**src/rtl/loop_sram_ctrl.sv**
```systemverilog
// Looper SRAM controller: records effect-chain samples into SRAM, then loops them back.
// Optional overdub (read, turnaround, saturated write-back in PLAY) is enabled by LOOP_OVERDUB_EN.
module loop_sram_ctrl #(
    parameter int ADDR_W  = 20,
    parameter int DATA_W  = 16,
    parameter int ACC_CYC = 2
) (
    input  logic              i_clk,
    input  logic              i_rst_n,
    input  logic              i_sample_valid,
    input  logic [DATA_W-1:0] i_data,
    input  logic              i_key,
    output logic [DATA_W-1:0] o_data,
    output logic              o_valid,
    output logic [1:0]        o_state,
    output logic [ADDR_W:0]   o_loop_len,
    output logic              o_overrun,
    output logic [ADDR_W-1:0] o_sram_addr,
    output logic              o_sram_we_n,
    output logic              o_sram_oe_n,
    output logic [DATA_W-1:0] o_sram_dq,
    output logic              o_sram_dq_oe,
    input  logic [DATA_W-1:0] i_sram_dq
);

    localparam logic [1:0] ST_IDLE = 2'd0;
    localparam logic [1:0] ST_REC  = 2'd1;
    localparam logic [1:0] ST_PLAY = 2'd2;

    localparam int CNT_W = $clog2(2 * ACC_CYC + 2);
    localparam logic [CNT_W-1:0] CNT_ZERO = {CNT_W{1'b0}};
    localparam logic [CNT_W-1:0] CNT_ONE  = {{(CNT_W-1){1'b0}}, 1'b1};
    localparam logic [CNT_W-1:0] RD_LAST  = CNT_W'(ACC_CYC - 1);
`ifdef LOOP_OVERDUB_EN
    localparam logic [CNT_W-1:0] WR_FIRST = CNT_W'(ACC_CYC);
    localparam logic [CNT_W-1:0] OD_END   = CNT_W'(2 * ACC_CYC);
`endif

    localparam logic [ADDR_W:0] PTR_ZERO = {(ADDR_W+1){1'b0}};
    localparam logic [ADDR_W:0] PTR_ONE  = {{ADDR_W{1'b0}}, 1'b1};
    localparam logic [ADDR_W:0] FULL_LEN = {1'b1, {ADDR_W{1'b0}}};

`ifdef LOOP_OVERDUB_EN
    // Signed add clamped to the most positive / most negative sample value.
    function automatic logic [DATA_W-1:0] sat_add(input logic [DATA_W-1:0] a,
                                                  input logic [DATA_W-1:0] b);
        logic [DATA_W:0] sum;
        sum = {a[DATA_W-1], a} + {b[DATA_W-1], b};
        if (sum[DATA_W] != sum[DATA_W-1]) begin
            sat_add = sum[DATA_W] ? {1'b1, {(DATA_W-1){1'b0}}} : {1'b0, {(DATA_W-1){1'b1}}};
        end else begin
            sat_add = sum[DATA_W-1:0];
        end
    endfunction
`endif

    logic [1:0]        state_r;
    logic [ADDR_W:0]   ptr_r;
    logic [ADDR_W:0]   loop_len_r;
    logic              busy_r;
    logic [CNT_W-1:0]  cnt_r;
    logic              play_acc_r;
    logic              key_pend_r;
    logic [DATA_W-1:0] rd_cap_r;
    logic              out_pend_r;
    logic              overrun_r;
    logic [DATA_W-1:0] data_r;
    logic              valid_r;
    logic [ADDR_W-1:0] addr_r;
    logic              we_n_r;
    logic              oe_n_r;
    logic [DATA_W-1:0] dq_r;
    logic              dq_oe_r;

    logic [CNT_W-1:0]  end_cnt_s;
    logic              acc_end_s;
    logic              key_s;
    logic [1:0]        st_a_s;
    logic [ADDR_W:0]   ptr_a_s;
    logic [ADDR_W:0]   len_a_s;
    logic [1:0]        st_s;
    logic [ADDR_W:0]   ptr_s;
    logic [ADDR_W:0]   len_s;
    logic              clr_s;
    logic              start_s;

    // Access-end pointer update first, then any key (live or pending), then access start.
    always_comb begin
`ifdef LOOP_OVERDUB_EN
        if (play_acc_r) begin
            end_cnt_s = OD_END;
        end else begin
            end_cnt_s = RD_LAST;
        end
`else
        end_cnt_s = RD_LAST;
`endif
        acc_end_s = busy_r && (cnt_r == end_cnt_s);
        st_a_s    = state_r;
        ptr_a_s   = ptr_r;
        len_a_s   = loop_len_r;
        key_s     = 1'b0;
        if (acc_end_s) begin
            key_s = key_pend_r || i_key;
            if (play_acc_r) begin
                ptr_a_s = (ptr_r == loop_len_r - PTR_ONE) ? PTR_ZERO : ptr_r + PTR_ONE;
            end else if (ptr_r + PTR_ONE == FULL_LEN) begin
                st_a_s  = ST_PLAY;
                len_a_s = FULL_LEN;
                ptr_a_s = PTR_ZERO;
            end else begin
                ptr_a_s = ptr_r + PTR_ONE;
            end
        end else if (!busy_r) begin
            key_s = i_key;
        end else begin
            key_s = 1'b0;
        end

        st_s  = st_a_s;
        ptr_s = ptr_a_s;
        len_s = len_a_s;
        clr_s = 1'b0;
        if (key_s) begin
            case (st_a_s)
                ST_IDLE: begin
                    st_s  = ST_REC;
                    ptr_s = PTR_ZERO;
                end
                ST_REC: begin
                    if (ptr_a_s == PTR_ZERO) begin
                        st_s = ST_IDLE;
                    end else begin
                        len_s = ptr_a_s;
                        ptr_s = PTR_ZERO;
                        st_s  = ST_PLAY;
                    end
                end
                ST_PLAY: begin
                    st_s  = ST_IDLE;
                    clr_s = 1'b1;
                end
                default: begin
                    st_s = ST_IDLE;
                end
            endcase
        end else begin
            st_s = st_a_s;
        end
        start_s = !busy_r && i_sample_valid && ((st_s == ST_REC) || (st_s == ST_PLAY));
    end

    // Control state, access sequencer and SRAM strobes.
    always_ff @(posedge i_clk or negedge i_rst_n) begin
        if (!i_rst_n) begin
            state_r    <= ST_IDLE;
            ptr_r      <= PTR_ZERO;
            loop_len_r <= PTR_ZERO;
            busy_r     <= 1'b0;
            cnt_r      <= CNT_ZERO;
            play_acc_r <= 1'b0;
            key_pend_r <= 1'b0;
            rd_cap_r   <= {DATA_W{1'b0}};
            out_pend_r <= 1'b0;
            overrun_r  <= 1'b0;
            addr_r     <= {ADDR_W{1'b0}};
            we_n_r     <= 1'b1;
            oe_n_r     <= 1'b1;
            dq_r       <= {DATA_W{1'b0}};
            dq_oe_r    <= 1'b0;
        end else begin
            state_r    <= st_s;
            ptr_r      <= ptr_s;
            loop_len_r <= len_s;
            out_pend_r <= 1'b0;
            if (busy_r && i_sample_valid) begin
                overrun_r <= 1'b1;
            end
            if (acc_end_s) begin
                key_pend_r <= 1'b0;
            end else if (busy_r && i_key) begin
                key_pend_r <= 1'b1;
            end
            if (start_s) begin
                busy_r     <= 1'b1;
                cnt_r      <= CNT_ZERO;
                play_acc_r <= (st_s == ST_PLAY);
                addr_r     <= ptr_s[ADDR_W-1:0];
                if (st_s == ST_REC) begin
                    we_n_r  <= 1'b0;
                    dq_r    <= i_data;
                    dq_oe_r <= 1'b1;
                end else begin
                    oe_n_r  <= 1'b0;
`ifdef LOOP_OVERDUB_EN
                    dq_r    <= i_data;
`endif
                end
            end else if (acc_end_s) begin
                busy_r  <= 1'b0;
                cnt_r   <= CNT_ZERO;
                we_n_r  <= 1'b1;
                oe_n_r  <= 1'b1;
                dq_oe_r <= 1'b0;
`ifndef LOOP_OVERDUB_EN
                if (play_acc_r) begin
                    rd_cap_r   <= i_sram_dq;
                    out_pend_r <= 1'b1;
                end
`endif
            end else if (busy_r) begin
                cnt_r <= cnt_r + CNT_ONE;
`ifdef LOOP_OVERDUB_EN
                // Read ends, one idle turnaround cycle, then write back the mixed sample.
                if (play_acc_r && (cnt_r == RD_LAST)) begin
                    rd_cap_r   <= i_sram_dq;
                    out_pend_r <= 1'b1;
                    oe_n_r     <= 1'b1;
                end else if (play_acc_r && (cnt_r == WR_FIRST)) begin
                    we_n_r  <= 1'b0;
                    dq_r    <= sat_add(rd_cap_r, dq_r);
                    dq_oe_r <= 1'b1;
                end
`endif
            end
        end
    end

    // Playback output register; leaving PLAY forces silence.
    always_ff @(posedge i_clk or negedge i_rst_n) begin
        if (!i_rst_n) begin
            data_r  <= {DATA_W{1'b0}};
            valid_r <= 1'b0;
        end else if (clr_s) begin
            data_r  <= {DATA_W{1'b0}};
            valid_r <= 1'b0;
        end else if (out_pend_r && (state_r == ST_PLAY)) begin
            data_r  <= rd_cap_r;
            valid_r <= 1'b1;
        end else begin
            valid_r <= 1'b0;
        end
    end

    assign o_data       = data_r;
    assign o_valid      = valid_r;
    assign o_state      = state_r;
    assign o_loop_len   = loop_len_r;
    assign o_overrun    = overrun_r;
    assign o_sram_addr  = addr_r;
    assign o_sram_we_n  = we_n_r;
    assign o_sram_oe_n  = oe_n_r;
    assign o_sram_dq    = dq_r;
    assign o_sram_dq_oe = dq_oe_r;

endmodule
```
**config.mk**
```make
export PLATFORM = ihp-sg13g2
export DESIGN_NAME = loop_sram_ctrl
export DESIGN_NICKNAME = d
export VERILOG_FILES = /design/src/rtl/loop_sram_ctrl.sv
export SDC_FILE = /design/constraint.sdc
export NUM_CORES = 1
export LEC_CHECK = 0
export ABC_AREA = 1
export BUFFER_PORTS_ARGS = -buffer_cell sg13g2_buf_4
export CORE_UTILIZATION = 55
export CTS_CLUSTER_DIAMETER = 60
export DETAILED_ROUTE_END_ITERATION = 7
export PLACE_DENSITY = 0.81
export SLEW_MARGIN = 5
export SYNTH_ARGS = -nofsm -noshare
export SYNTH_HDL_FRONTEND = slang
export SYNTH_SLANG_ARGS = --single-unit
```
**constraint.sdc**
```tcl
create_clock -name i_clk -period 3.5 [get_ports i_clk]
set_input_delay 0 -clock i_clk [delete_from_list [all_inputs] [get_ports i_clk]]
set_output_delay 0 -clock i_clk [all_outputs]
set_load 0.02 [all_outputs]
```
==> results of run 1 <==
==> sequential cells by signal (all words and copies together), names as in the netlist, 2 cells and up <==
register     flops
cnt_r            3
o_data          16
o_state          2
ptr_r           21
o_loop_len      21
o_sram_addr     20
rd_cap_r        16
o_sram_dq       16
==> worst max-delay path: stages, from the launching register on <==
cell and delay (ns):
dfrbpq_1 0.20, inv_1 0.06, nand4_1 0.17, nor3_2 0.17, nand4_1 0.23, nor3_2 0.15
nand3_1 0.15, nor2_1 0.09, nand2b_1 0.09, nand2_1 0.05, nand2_1 0.06, xnor2_1 0.10
nor2b_2 0.13, nand3_1 0.14, nor3_2 0.17, buf_2 0.14, a21oi_1 0.05, nor2_1 0.08
nor2b_1 0.12, nand2_2 0.06, nand2_2 0.05, nand3_1 0.11, buf_2 0.12, nor3_2 0.17
buf_8 0.13, buf_8 0.08, nand2_1 0.05, o21ai_1 0.05
==> cell type report <==
| class | instances | area, µm² | share of cell area, % |
|---|---|---|---|
| repair buffers | 242 | 3010 | 19.2 |
| multi-input cells | 479 | 4490 | 28.7 |
| clock inverters | 4 | 21.8 | 0.139 |
| flip-flops and latches | 124 | 6080 | 38.8 |
| clock buffers | 49 | 1500 | 9.61 |
| inverters | 101 | 550 | 3.51 |
==> cells in the final DEF (no fill, tap or decap), types with 8 or more instances in the layout <==
cell type	synthesis	final
buf_4	7	117
mux2_1	16	16
nand2b_1	8	8
nand3_1	69	69
xnor2_1	29	29
o21ai_1	62	62
a21oi_1	15	9
nand2_1	153	152
nor2_1	54	52
buf_1	24	76
dfrbpq_1	124	122
buf_2	3	10
buf_16	0	16
buf_8	0	37
nand4_1	25	25
inv_1	101	105
nor2b_1	10	9
dlygate4sd3_1	0	35
==> stage by stage <==
step | setup TNS (ns) | hold WS (ns)
detailed placement | 0 | 0.171
global placement | 0 | 0.164
global route | -1.78 | 0.180
floorplan | 0 | 0.0970
CTS | 0 | 0.166
finish | 0 | 0.186
==> synthesized netlist by cell type <==
library cell / instances
nand4_1: 25
or4_1: 1
nand2_1: 153
xnor2_1: 29
buf_1: 24
nand2_2: 5
and2_1: 2
nor3_2: 4
buf_2: 3
nor2b_1: 10
inv_1: 101
buf_4: 7
nand3_1: 69
a21o_1: 3
a21oi_2: 1
nor2_2: 3
a21oi_1: 15
a22oi_1: 1
or2_1: 1
o21ai_1: 62
xor2_1: 5
nand2b_1: 8
mux2_1: 16
nor3_1: 9
nor2_1: 54
nor4_1: 3
dfrbpq_1: 124
==> where the power goes <==
group | internal, W | switching, W
clock network | 0.00135 | 0.000535
logic | 0.000728 | 0.000883
registers | 0.00241 | 0.000144
total | 0.00450 | 0.00156
==> worst max path at each step <==
stage	endpoint	startpoint
2_1_floorplan	o_sram_dq[11]	o_loop_len[1]
3_3_place_gp	o_sram_dq[0]	o_loop_len[0]
3_5_place_dp	o_sram_dq[14]	o_loop_len[0]
4_1_cts	o_sram_dq[14]	o_loop_len[0]
5_1_grt	o_sram_dq[0]	ptr_r[4]
6_report	o_sram_dq[2]	o_loop_len[3]
==> timing repair <==
| item | 4_1_cts | 5_1_grt |
|---|---|---|
| hold endpoints to repair | 42 | 0 |
| gates resized for setup | 0 | 26 |
| setup buffers | 0 | 22 |
| hold buffers | 35 | 0 |
| endpoints found under the setup margin | 0 | 60 |
==> layer usage <==
| metal | vias to the layer above | part of all wire [%] | global-route usage (%) |
|---|---|---|---|
| Metal1 | 2991 | - | - |
| Metal2 | 2745 | 55 | 29.5 |
| Metal3 | 298 | 39 | 15.0 |
| Metal4 | 6 | 6.4 | 0.341 |
| Metal5 | - | 0.039 | 0 |
==> logic make-up (layout without fill, tap and decap cells) <==
| kind of cell | Yosys count | in the layout | share of synthesized area [%] |
|---|---|---|---|
| and+or+nand+nor | 347 | 347 | 25.3 |
| DFF | 124 | 124 | 53.5 |
| AOI/OAI and AO/OA | 82 | 82 | 6.72 |
| muxes | 16 | 16 | 2.56 |
| buffers and inverters | 135 | 396 | 7.52 |
| xor gates and xnor gates | 34 | 34 | 4.35 |
==> flow_summary.html, run 1 <==
<table>
<tr><th>Metric</th><th>Value</th></tr>
<tr><th colspan="2">Outcome</th></tr>
<tr><td>Run status</td><td>complete, but fails checks</td></tr>
<tr><td>Violated checks</td><td>fanout limit</td></tr>
<tr><th colspan="2">Hold path</th></tr>
<tr><td>Worst hold start</td><td>i_data[15]</td></tr>
<tr><td>Sink of the worst hold path</td><td>o_sram_dq[15]</td></tr>
<tr><td>Class of the tightest hold or removal check</td><td>in2reg</td></tr>
<tr><td>Hold Crit Depth</td><td>4</td></tr>
<tr><th colspan="2">Die</th></tr>
<tr><td>I/O pin count</td><td>116</td></tr>
<tr><td>Tap cells</td><td>0</td></tr>
<tr><td>Floorplan die width</td><td>about 180 µm</td></tr>
<tr><td>Starting Density</td><td>56.7%</td></tr>
<tr><td>Die ar.</td><td>between 30000 and 40000 µm²</td></tr>
<tr><td>Vertical extent of the die</td><td>around 180 µm</td></tr>
<tr><td>Row count</td><td>37</td></tr>
<tr><td>Core Region</td><td>20000 µm²</td></tr>
<tr><th colspan="2">Routing</th></tr>
<tr><td>Metal4 wire len</td><td>between 1500 and 2000 µm</td></tr>
<tr><td>Routed Metal2 length</td><td>between 10000 and 15000 µm</td></tr>
<tr><td>Remaining antenna violation count</td><td>0</td></tr>
<tr><td>Routed length per placed instance</td><td>25.7 µm</td></tr>
<tr><td>Number of DRC violations after detailed routing</td><td>0</td></tr>
<tr><td>Total Metal3 wirelength after detailed routing</td><td>10000 µm</td></tr>
<tr><td>Via total after detailed routing</td><td>approximately 6000</td></tr>
<tr><td>DRC violation total after the first TritonRoute iteration</td><td>361</td></tr>
<tr><td>Post-DR vias/cell</td><td>6.05</td></tr>
<tr><td>Pre-Repair DR Iteration Count</td><td>4</td></tr>
<tr><td>Final wirelength</td><td>25700 µm</td></tr>
<tr><th colspan="2">Final layout</th></tr>
<tr><td>Antenna Cells</td><td>0</td></tr>
<tr><td>Signed area change from the synthesized netlist to the final layout</td><td>37.9%</td></tr>
<tr><td>Number of nets at the end of the flow</td><td>1033</td></tr>
<tr><td>Filler instances</td><td>~740</td></tr>
<tr><td>Finished Layout Cells</td><td>999</td></tr>
<tr><td>Fraction of layout instances using a drive strength above 1</td><td>20.8%</td></tr>
<tr><td>Post-route standard cell area excluding fillers</td><td>15700 µm²</td></tr>
<tr><td>Final core occ</td><td>78.2%</td></tr>
<tr><th colspan="2">STA</th></tr>
<tr><td>Pins Over Slew Limit</td><td>0</td></tr>
<tr><td>Worst Max-Slew Pin Slew</td><td>0.407 ns</td></tr>
<tr><td>Final worst path period need</td><td>3.32 ns</td></tr>
<tr><td>Fmax achieved</td><td>0.301 GHz</td></tr>
<tr><td>Worst Slack Setup Final</td><td>0.181 ns</td></tr>
<tr><td>Max Clock Skew</td><td>0.00719 ns</td></tr>
<tr><td>Pins over their fanout limit</td><td>1</td></tr>
<tr><td>Setup-violating endpoint count in the final report</td><td>0</td></tr>
<tr><td>Worst relative slew slack</td><td>83.8%</td></tr>
<tr><td>Final Hold Fails</td><td>0</td></tr>
<tr><td>Final period util</td><td>between 90% and 100%</td></tr>
<tr><th colspan="2">Synth</th></tr>
<tr><td>Leading cell types by total area after synthesis</td><td>dfrbpq_1 54%, nand2_1 9.8%, nand3_1 5.5%</td></tr>
<tr><td>Share of synthesized area occupied by flip-flops and latches</td><td>53.5%</td></tr>
<tr><td>Cell type with the largest total area after synthesis</td><td>dfrbpq_1</td></tr>
<tr><td>Post-Synthesis Cell Area</td><td>11300 µm²</td></tr>
<tr><td>Post-synthesis cell type count</td><td>27</td></tr>
<tr><td>Yosys synthesis warning count</td><td>1</td></tr>
<tr><td>Register bit count reported by yosys</td><td>124</td></tr>
<tr><td>Cells after Synth</td><td>738</td></tr>
<tr><td>Avg Inst Size Synth</td><td>15.4 µm²</td></tr>
<tr><td>Synthesized netlist net count</td><td>774</td></tr>
<tr><td>Fraction of synthesized cell area taken by the top area cell type</td><td>53.5%</td></tr>
<tr><th colspan="2">Critical path</th></tr>
<tr><td>Endpoint class of the critical path</td><td>flop</td></tr>
<tr><td>Class of the most critical setup path</td><td>reg2reg</td></tr>
<tr><td>Data arrival at the endpoint of the critical path</td><td>around 3.5 ns</td></tr>
<tr><td>Setup crit start kind</td><td>flop</td></tr>
<tr><td>Register-to-register path setup slack</td><td>between 0.15 and 0.2 ns</td></tr>
<tr><td>Required arrival time at the worst endpoint</td><td>3.72 ns</td></tr>
<tr><td>Maximum fanout along the worst path</td><td>8</td></tr>
<tr><td>Launching point of the worst reg2reg path</td><td>o_loop_len[3]</td></tr>
<tr><td>Worst flop-to-flop path endpoint</td><td>o_sram_dq[2]</td></tr>
<tr><td>Path depth of the worst reg2reg path</td><td>27</td></tr>
<tr><th colspan="2">Clock network</th></tr>
<tr><td>Worst-skew pair later-pin latency</td><td>0.36 ns</td></tr>
<tr><td>Maximum clock path buffer count</td><td>3</td></tr>
<tr><td>H-tree levels</td><td>5</td></tr>
<tr><td>Clock tree from TritonCTS</td><td>built</td></tr>
<tr><td>Reg clk slew, reported paths</td><td>0.02 ns</td></tr>
<tr><td>Number of buffers created by CTS</td><td>49</td></tr>
<tr><td>Number of clock sinks seen by CTS</td><td>124</td></tr>
<tr><td>Buffer cell driving the clock tree root</td><td>buf_8</td></tr>
<tr><th colspan="2">Power</th></tr>
<tr><td>Max IR drop VDD</td><td>4680 µV</td></tr>
<tr><td>Total power of the final layout</td><td>0.00606 W</td></tr>
<tr><td>Total power density per cell area</td><td>~390 nW/µm²</td></tr>
<tr><td>Leakage power of the design</td><td>423 nW</td></tr>
<tr><th colspan="2">Placement</th></tr>
<tr><td>Dpl ws</td><td>0.188 ns</td></tr>
<tr><td>Cell Area, Placed</td><td>~13000 µm²</td></tr>
<tr><td>Count of input and output buffers</td><td>115</td></tr>
<tr><td>Number of placed cells counting well taps</td><td>roughly 890</td></tr>
<tr><td>Half-perimeter wire length after detailed placement</td><td>18800 µm</td></tr>
<tr><td>Global placer's final weighted congestion</td><td>0.574</td></tr>
<tr><th colspan="2">Global route</th></tr>
<tr><td>Number of global-route vias before repair</td><td>5916</td></tr>
<tr><td>Global-route usage over all layers</td><td>10.8%</td></tr>
<tr><td>Initial antenna violation count</td><td>0</td></tr>
<tr><td>Wire length of the first global-routing pass</td><td>39800 µm</td></tr>
<tr><td>Pin count of the biggest net entering global routing</td><td>17</td></tr>
<tr><td>Final global-route overflow total</td><td>0</td></tr>
<tr><th colspan="2">Flow run</th></tr>
<tr><td>Number of violations of the max-capacitance limit</td><td>0</td></tr>
</table>
Note: power is estimated with default switching activity, not from simulation.
==> run 2: changes to the inputs <==
--- a/config.mk
+++ b/config.mk
@@ -11,6 +11,7 @@
 export CTS_CLUSTER_DIAMETER = 60
 export DETAILED_ROUTE_END_ITERATION = 7
 export PLACE_DENSITY = 0.81
+export SETUP_SLACK_MARGIN = 0.2
 export SLEW_MARGIN = 5
 export SYNTH_ARGS = -nofsm -noshare
 export SYNTH_HDL_FRONTEND = slang
==> run 2 against run 1 <==
  * The run still ends with fanout limit unresolved
  * Register-to-register slack improved by 0.05 ns
  * Clock skew fell by 0.0011 ns
  * Worst setup slack better by 0.051 ns
  * Clock power is essentially flat
  * Die area is the same
  * Flip-flop and latch count is the same
  * Design area increased by 2.1%
  * Critical path type unchanged
  * Critical endpoint unchanged
  * Highest routed layer is now Metal4
==> flow_summary.html, run 2 (same netlist as run 1, synthesis figures left out) <==
<table>
<tr><th>Metric</th><th>Value</th></tr>
<tr><th colspan="2">Outcome</th></tr>
<tr><td>Run status</td><td>complete, but fails checks</td></tr>
<tr><td>Violated checks</td><td>fanout limit</td></tr>
<tr><th colspan="2">Routing</th></tr>
<tr><td>DRC violation total after the first TritonRoute iteration</td><td>380</td></tr>
<tr><td>Final wirelength</td><td>26400 µm</td></tr>
<tr><td>Pre-Repair DR Iteration Count</td><td>5</td></tr>
<tr><td>Post-DR vias/cell</td><td>between 6 and 7</td></tr>
<tr><td>Remaining antenna violation count</td><td>0</td></tr>
<tr><td>Number of DRC violations after detailed routing</td><td>0</td></tr>
<tr><td>Routed length per placed instance</td><td>26.3 µm</td></tr>
<tr><td>Via total after detailed routing</td><td>6084</td></tr>
<tr><th colspan="2">Clock network</th></tr>
<tr><td>Clock tree from TritonCTS</td><td>built</td></tr>
<tr><td>H-tree levels</td><td>5</td></tr>
<tr><td>Reg clk slew, reported paths</td><td>around 0.02 ns</td></tr>
<tr><td>Number of buffers created by CTS</td><td>49</td></tr>
<tr><td>Maximum clock path buffer count</td><td>3</td></tr>
<tr><td>Number of clock sinks seen by CTS</td><td>between 100 and 150</td></tr>
<tr><td>Worst-skew pair later-pin latency</td><td>0.36 ns</td></tr>
<tr><td>Buffer cell driving the clock tree root</td><td>buf_8</td></tr>
<tr><th colspan="2">Power</th></tr>
<tr><td>Share of total power in combinational logic</td><td>28.3%</td></tr>
<tr><td>Leakage power of the design</td><td>413 nW</td></tr>
<tr><td>Total power density per cell area</td><td>388 nW/µm²</td></tr>
<tr><td>Switching Share</td><td>25.9%</td></tr>
<tr><td>Net Sw Power</td><td>0.00161 W</td></tr>
<tr><td>Share of power burned in the clock network</td><td>30.4%</td></tr>
<tr><td>Internal cell power</td><td>roughly 0.0046 W</td></tr>
<tr><td>Sequential share of power</td><td>41.3%</td></tr>
<tr><td>Max IR drop VDD</td><td>4710 µV</td></tr>
<tr><th colspan="2">Global route</th></tr>
<tr><td>Pin count of the biggest net entering global routing</td><td>17</td></tr>
<tr><td>Global-route usage over all layers</td><td>10.8%</td></tr>
<tr><td>Number of global-route vias before repair</td><td>5932</td></tr>
<tr><td>Wire length of the first global-routing pass</td><td>39900 µm</td></tr>
<tr><td>Initial antenna violation count</td><td>0</td></tr>
<tr><td>Final global-route overflow total</td><td>0</td></tr>
<tr><th colspan="2">STA</th></tr>
<tr><td>Pins Over Slew Limit</td><td>0</td></tr>
<tr><td>Setup-violating endpoint count in the final report</td><td>0</td></tr>
<tr><td>Fmax achieved</td><td>around 0.31 GHz</td></tr>
<tr><td>Worst Max-Slew Pin Slew</td><td>approximately 0.4 ns</td></tr>
<tr><td>Max Clock Skew</td><td>0.00614 ns</td></tr>
<tr><td>Worst relative slew slack</td><td>83.7%</td></tr>
<tr><td>Total Neg Setup Slack</td><td>0 ns</td></tr>
<tr><td>Final period util</td><td>93.4%</td></tr>
<tr><td>Final Hold Fails</td><td>0</td></tr>
<tr><td>Unrepaired setup endpoints after global routing</td><td>true</td></tr>
<tr><td>Final worst path period need</td><td>roughly 3.3 ns</td></tr>
<tr><td>Worst Slack Setup Final</td><td>0.232 ns</td></tr>
<tr><td>Pins over their fanout limit</td><td>1</td></tr>
<tr><th colspan="2">Critical path</th></tr>
<tr><td>Path depth of the worst reg2reg path</td><td>29</td></tr>
<tr><td>Setup crit start kind</td><td>flop</td></tr>
<tr><td>Register-to-register path setup slack</td><td>0.23 ns</td></tr>
<tr><td>Required arrival time at the worst endpoint</td><td>3.72 ns</td></tr>
<tr><td>Data arrival at the endpoint of the critical path</td><td>3.49 ns</td></tr>
<tr><td>Class of the most critical setup path</td><td>reg2reg</td></tr>
<tr><td>Worst Setup SP</td><td>o_loop_len[3]</td></tr>
<tr><td>Maximum fanout along the worst path</td><td>8</td></tr>
<tr><td>CP max-delay cell</td><td>dfrbpq_1</td></tr>
<tr><td>Launching point of the worst reg2reg path</td><td>o_loop_len[3]</td></tr>
<tr><td>Endpoint class of the critical path</td><td>flop</td></tr>
<tr><td>Critical Path End</td><td>o_sram_dq[2]</td></tr>
<tr><td>Most Frequent Cell on Critical Path</td><td>nor3_2</td></tr>
<tr><td>Biggest cell delay along the critical path</td><td>about 0.2 ns</td></tr>
<tr><td>Worst flop-to-flop path endpoint</td><td>o_sram_dq[2]</td></tr>
<tr><th colspan="2">Placement</th></tr>
<tr><td>Count of input and output buffers</td><td>roughly 120</td></tr>
<tr><td>Half-perimeter wire length after detailed placement</td><td>18800 µm</td></tr>
<tr><td>Cell Area, Placed</td><td>13300 µm²</td></tr>
<tr><td>Dpl ws</td><td>0.188 ns</td></tr>
<tr><td>Global placer's final weighted congestion</td><td>0.574</td></tr>
<tr><th colspan="2">Die</th></tr>
<tr><td>Floorplan die width</td><td>179 µm</td></tr>
<tr><td>Vertical extent of the die</td><td>179 µm</td></tr>
<tr><td>Row count</td><td>37</td></tr>
<tr><td>I/O pin count</td><td>between 100 and 150</td></tr>
<tr><td>Core Region</td><td>20000 µm²</td></tr>
<tr><td>Tap cells</td><td>0</td></tr>
<tr><td>Starting Density</td><td>56.7%</td></tr>
<tr><td>Die ar.</td><td>around 32000 µm²</td></tr>
<tr><th colspan="2">Hold path</th></tr>
<tr><td>Class of the tightest hold or removal check</td><td>in2reg</td></tr>
<tr><th colspan="2">Final layout</th></tr>
<tr><td>Signed area change from the synthesized netlist to the final layout</td><td>40.9%</td></tr>
<tr><td>Most frequent cells in the layout</td><td>122 x dfrbpq_1, 122 x buf_4, 119 x nand2_1, 105 x inv_1</td></tr>
<tr><td>Post-route standard cell area excluding fillers</td><td>roughly 16000 µm²</td></tr>
<tr><td>Filler instances</td><td>710</td></tr>
<tr><td>Number of nets at the end of the flow</td><td>1036</td></tr>
<tr><td>Fraction of layout instances using a drive strength above 1</td><td>25.8%</td></tr>
<tr><td>Final core occ</td><td>79.9%</td></tr>
<tr><td>Antenna Cells</td><td>0</td></tr>
<tr><th colspan="2">Flow run</th></tr>
<tr><td>Number of violations of the max-capacitance limit</td><td>0</td></tr>
</table>
run 2: changes by cell type in the layout (fill, tap and decap cells not counted), sizes merged:
cell,previous run,this run
buf,256,259
run 2: worst max-delay path, delay by kind of cell (launching register included):
kind	cells	cell delay, ns
AND/OR/NAND/NOR	19	2.02
XOR/XNOR	1	0.10
AO/OA/AOI/OAI	2	0.10
flip-flops	1	0.20
buffers and inverters	7	0.71
run 2: worst min path at each step:
stage                    end  cells after the start  slack (ns)       start
6_report        o_sram_dq[1]                      4        0.19   i_data[1]
5_1_grt         o_sram_dq[9]                      4        0.16   i_data[9]
4_1_cts         o_sram_dq[7]                      4        0.17   i_data[7]
3_5_place_dp    o_sram_dq[9]                      3        0.17   i_data[9]
3_3_place_gp   o_sram_dq[15]                      3        0.16  i_data[15]
2_1_floorplan         busy_r                      0         0.1     i_rst_n
run 2: stage by stage:
step	hold WS [ns]	std cells	power, W
final	0.187	1002	0.00620
after global routing	0.164	1002	0.00645
after CTS	0.166	980	0.00595
after detailed placement	0.171	889	0.00401
after global placement	0.164	889	0.00394
after floorplan	0.0970	738	0.00344
run 2: power by group through the flow:
stage / combinational [W] / sequential [W] / clock, W
after floorplan: 0.000804 / 0.00263 / 0
after global placement: 0.00139 / 0.00255 / 0
after detailed placement: 0.00144 / 0.00257 / 0
after CTS: 0.00151 / 0.00256 / 0.00189
after global routing: 0.00189 / 0.00259 / 0.00197
final: 0.00175 / 0.00256 / 0.00189
run 2: cell type report:
cell class	count	area [µm²]	share of cell area [%]
sequential	124	6080	38.0
timing repair buffer	245	3180	19.9
clock buffer	49	1500	9.41
multi-input combinational	479	4650	29.1
inverter	101	550	3.44
clock inverter	4	21.8	0.136
run 2: timing repair:
item,4_1_cts,5_1_grt
hold buffers,35,0
endpoints found under the setup margin,47,64
hold endpoints to repair,42,0
setup buffers,3,22
pin swaps,2,20
gates resized for setup,1,85
run 2: routing by layer:
| metal | up-vias | wire [µm] | track usage, % |
|---|---|---|---|
| Metal2 | 2748 | 14400 | 29.6 |
| Metal3 | 334 | 10200 | 15.0 |
| Metal4 | 0 | 1770 | 0.341 |
| Metal5 | - | 0 | 0 |
| Metal1 | 3002 | - | - |
==> run 3: changes to the inputs <==
--- a/config.mk
+++ b/config.mk
@@ -5,8 +5,9 @@
 export SDC_FILE = /design/constraint.sdc
 export NUM_CORES = 1
 export LEC_CHECK = 0
-export ABC_AREA = 1
 export BUFFER_PORTS_ARGS = -buffer_cell sg13g2_buf_4
+export CAP_MARGIN = 30
+export CORE_MARGIN = 35
 export CORE_UTILIZATION = 55
 export CTS_CLUSTER_DIAMETER = 60
 export DETAILED_ROUTE_END_ITERATION = 7
==> run 3 against run 2 <==
  * The flow still finishes with violations (fanout limit)
  * Clock-buffer cell count unchanged
  * First-iteration DRC count decreased by 29%
  * Combinational power decreased by 26%
  * Clock skew increased by 0.00085 ns
  * Worst setup slack improved by 0.39 ns
  * Area after synthesis increased by 5.7%
  * Design area decreased by 4.5%
  * Fmax increased by 14%
  * Sequential power increased by 2%
  * Critical endpoint is now o_loop_len[13]
  * Largest cell class unchanged
==> flow_summary.html, run 3 <==
<table>
<tr><th>Metric</th><th>Value</th></tr>
<tr><th colspan="2">Routing</th></tr>
<tr><td>Via total after detailed routing</td><td>5606</td></tr>
<tr><td>Post-DR vias/cell</td><td>6.63</td></tr>
<tr><td>Routed Metal2 length</td><td>15500 µm</td></tr>
<tr><td>Pre-Repair DR Iteration Count</td><td>5</td></tr>
<tr><td>Remaining antenna violation count</td><td>0</td></tr>
<tr><td>DRC violation total after the first TritonRoute iteration</td><td>268</td></tr>
<tr><td>Routed length per placed instance</td><td>around 33 µm</td></tr>
<tr><td>Final wirelength</td><td>28300 µm</td></tr>
<tr><td>Metal4 wire len</td><td>1000 µm</td></tr>
<tr><td>Number of DRC violations after detailed routing</td><td>0</td></tr>
<tr><td>Total Metal3 wirelength after detailed routing</td><td>between 10000 and 15000 µm</td></tr>
<tr><th colspan="2">Global route</th></tr>
<tr><td>Pin count of the biggest net entering global routing</td><td>17</td></tr>
<tr><td>Wire length of the first global-routing pass</td><td>42200 µm</td></tr>
<tr><td>Global-route usage over all layers</td><td>7.75%</td></tr>
<tr><td>Initial antenna violation count</td><td>0</td></tr>
<tr><td>Final global-route overflow total</td><td>0</td></tr>
<tr><td>Number of global-route vias before repair</td><td>5680</td></tr>
<tr><th colspan="2">STA</th></tr>
<tr><td>Final Hold Fails</td><td>0</td></tr>
<tr><td>Fmax achieved</td><td>approximately 0.35 GHz</td></tr>
<tr><td>Total Neg Setup Slack</td><td>0 ns</td></tr>
<tr><td>Pins Over Slew Limit</td><td>0</td></tr>
<tr><td>Worst Max-Slew Pin Slew</td><td>~0.47 ns</td></tr>
<tr><td>Max Clock Skew</td><td>0.00699 ns</td></tr>
<tr><td>Pins over their fanout limit</td><td>1</td></tr>
<tr><td>Final worst path period need</td><td>2.88 ns</td></tr>
<tr><td>Final period util</td><td>between 80% and 90%</td></tr>
<tr><td>Setup-violating endpoint count in the final report</td><td>0</td></tr>
<tr><td>Unrepaired setup endpoints after global routing</td><td>false</td></tr>
<tr><td>Worst relative slew slack</td><td>81.1%</td></tr>
<tr><th colspan="2">Synth</th></tr>
<tr><td>Most instantiated cells after synthesis</td><td>124 x dfrbpq_1, 64 x nand2_1, 57 x mux2_1</td></tr>
<tr><td>Most common cell in the synthesized netlist</td><td>dfrbpq_1</td></tr>
<tr><td>Leading cell types by total area after synthesis</td><td>dfrbpq_1 51%, mux2_1 8.6%, nand2_1 3.9%</td></tr>
<tr><td>Cells after Synth</td><td>~640</td></tr>
<tr><td>Register bit count reported by yosys</td><td>124</td></tr>
<tr><td>Yosys synthesis warning count</td><td>1</td></tr>
<tr><td>Avg Inst Size Synth</td><td>18.8 µm²</td></tr>
<tr><td>Share of synthesized area occupied by flip-flops and latches</td><td>~50%</td></tr>
<tr><td>Fraction of synthesized cell area taken by the top area cell type</td><td>slightly above 50%</td></tr>
<tr><td>Post-Synthesis Cell Area</td><td>roughly 12000 µm²</td></tr>
<tr><td>Synthesized netlist net count</td><td>675</td></tr>
<tr><td>Post-synthesis cell type count</td><td>39</td></tr>
<tr><td>Cell type with the largest total area after synthesis</td><td>dfrbpq_1</td></tr>
<tr><td>Top_reg_cell synth</td><td>dfrbpq_1</td></tr>
<tr><th colspan="2">Power</th></tr>
<tr><td>Total power density per cell area</td><td>380 nW/µm²</td></tr>
<tr><td>Leakage power of the design</td><td>516 nW</td></tr>
<tr><td>Max IR drop VDD</td><td>between 10000 and 15000 µV</td></tr>
<tr><td>Total power of the final layout</td><td>0.00581 W</td></tr>
<tr><th colspan="2">Critical path</th></tr>
<tr><td>Setup crit start kind</td><td>flop</td></tr>
<tr><td>Endpoint class of the critical path</td><td>flop</td></tr>
<tr><td>Data arrival at the endpoint of the critical path</td><td>3.10 ns</td></tr>
<tr><td>Kind of cell with the highest combined delay on the critical path</td><td>simple AND/OR/NAND/NOR gates</td></tr>
<tr><td>Required arrival time at the worst endpoint</td><td>3.72 ns</td></tr>
<tr><td>Class of the most critical setup path</td><td>reg2reg</td></tr>
<tr><td>Worst path cell trace</td><td>nor4_2 -&gt; nand4_1 -&gt; nor4_2 -&gt; xnor2_1 -&gt; and4_1 -&gt; nand4_1 -&gt; nand3_1 -&gt; buf_1 -&gt; buf_1 -&gt; nand3_1 -&gt; o21ai_1</td></tr>
<tr><td>Bufs and invs on worst path</td><td>2</td></tr>
<tr><td>Maximum fanout along the worst path</td><td>8</td></tr>
<tr><td>Biggest cell delay along the critical path</td><td>0.49 ns</td></tr>
<tr><td>CP max-delay cell</td><td>nand4_1</td></tr>
<tr><th colspan="2">Final layout</th></tr>
<tr><td>Number of nets at the end of the flow</td><td>just under 900</td></tr>
<tr><td>Antenna Cells</td><td>0</td></tr>
<tr><td>Filler instances</td><td>just under 900</td></tr>
<tr><td>Most common library cell in the layout ignoring fill and taps</td><td>dfrbpq_1</td></tr>
<tr><td>Fraction of layout instances using a drive strength above 1</td><td>approximately a fifth</td></tr>
<tr><td>Reg area</td><td>6070 µm²</td></tr>
<tr><td>Combined area of the multi-input logic cells</td><td>~5000 µm²</td></tr>
<tr><td>Signed area change from the synthesized netlist to the final layout</td><td>27.3%</td></tr>
<tr><td>Final core occ</td><td>72.1%</td></tr>
<tr><td>Most frequent cells in the layout</td><td>124 x dfrbpq_1, 115 x buf_4, 64 x nand2_1, 57 x mux2_1, 56 x buf_1</td></tr>
<tr><th colspan="2">Placement</th></tr>
<tr><td>Half-perimeter wire length after detailed placement</td><td>around 21000 µm</td></tr>
<tr><td>Count of input and output buffers</td><td>115</td></tr>
<tr><td>Global placer's final weighted congestion</td><td>approximately 0.54</td></tr>
<tr><th colspan="2">Die</th></tr>
<tr><td>I/O pin count</td><td>116</td></tr>
<tr><td>Die ar.</td><td>47400 µm²</td></tr>
<tr><td>Vertical extent of the die</td><td>218 µm</td></tr>
<tr><td>Core Region</td><td>21200 µm²</td></tr>
<tr><td>Row count</td><td>38</td></tr>
<tr><td>Tap cells</td><td>0</td></tr>
<tr><td>Starting Density</td><td>56.7%</td></tr>
<tr><td>Floorplan die width</td><td>218 µm</td></tr>
<tr><th colspan="2">Clock network</th></tr>
<tr><td>Buffer cell driving the clock tree root</td><td>buf_8</td></tr>
<tr><td>Worst-skew pair later-pin latency</td><td>~0.36 ns</td></tr>
<tr><td>Reg clk slew, reported paths</td><td>0.02 ns</td></tr>
<tr><td>H-tree levels</td><td>5</td></tr>
<tr><td>Maximum clock path buffer count</td><td>3</td></tr>
<tr><td>Number of clock sinks seen by CTS</td><td>124</td></tr>
<tr><td>Clock tree from TritonCTS</td><td>built</td></tr>
<tr><td>Number of buffers created by CTS</td><td>49</td></tr>
<tr><th colspan="2">Flow run</th></tr>
<tr><td>Number of violations of the max-capacitance limit</td><td>0</td></tr>
<tr><th colspan="2">Hold path</th></tr>
<tr><td>Class of the tightest hold or removal check</td><td>in2reg</td></tr>
<tr><th colspan="2">Outcome</th></tr>
<tr><td>Run status</td><td>complete, but fails checks</td></tr>
<tr><td>Violated checks</td><td>fanout limit</td></tr>
</table>
==> run 3: per-stage QoR <==
stage / setup slack [ns] / cell area (µm²) / hold WS [ns] / cells
after floorplan: 1.56 / 12000 / 0.0970 / 639
after global placement: 0.851 / 13200 / 0.195 / 757
after detailed placement: 0.736 / 13200 / 0.195 / 757
after CTS: 0.690 / 15300 / 0.184 / 845
after global routing: 0.471 / 15300 / 0.179 / 845
final: 0.624 / 15300 / 0.206 / 845
==> run 3: what timing repair did <==
action	in CTS	in global routing
endpoints found under the hold margin	39	0
gates resized for setup	0	0
setup buffers	0	0
hold buffers	35	0
==> run 3: area by class of cell <==
type | instances | share of cell area [%]
Sequential cell | 124 | 39.8
Multi-Input combinational cell | 451 | 32.5
Timing Repair Buffer | 206 | 17.3
Clock buffer | 49 | 9.85
Inverter | 11 | 0.392
Clock inverter | 4 | 0.143
==> run 3: where the power goes <==
group / internal, W / switching, W
Sequential: 0.00242 / 0.000174
Combinational: 0.000631 / 0.000673
Clock: 0.00136 / 0.000549
Total: 0.00441 / 0.00140
==> run 3: logic make-up (layout without fill, tap and decap cells) <==
logic type / count (synthesis) / in the layout / share of synthesized area [%]
buffers and inverters: 64 / 270 / 7.99
and+or+nand+nor: 278 / 278 / 21.4
muxes: 61 / 61 / 9.29
AOI/OAI and AO/OA: 74 / 74 / 6.12
xor gates and xnor gates: 38 / 38 / 4.60
DFF: 124 / 124 / 50.6
==> run 3: per-layer routing <==
| layer | global-route usage, % | part of all wire, % |
|---|---|---|
| Metal5 | 0 | 0.10 |
| Metal3 | 11.6 | 42 |
| Metal4 | 0.252 | 3.5 |
| Metal2 | 20.0 | 55 |
==> run 3: final timing paths <==
kind	startpoint	to	slack, ns	cells after the start
max	o_loop_len[3]	o_loop_len[13]	0.62	11
min	i_sram_dq[12]	rd_cap_r[12]	0.21	3
max reg2reg	o_loop_len[3]	o_loop_len[13]	0.62	11
min reg2reg	o_data[5]	o_data[5]	0.30	2
max in group asynchronous	i_rst_n	o_data[5]	2.29	6
min in group asynchronous	i_rst_n	rd_cap_r[15]	0.22	2
==> run 3: worst reg2reg max path: stages (launching register included) <==
cell and delay [ns]:
dfrbpq_1 0.26, nor4_2 0.33, nand4_1 0.49, nor4_2 0.18
xnor2_1 0.18, and4_1 0.21, nand4_1 0.24, nand3_1 0.20
buf_1 0.24, buf_1 0.23, nand3_1 0.12, o21ai_1 0.06
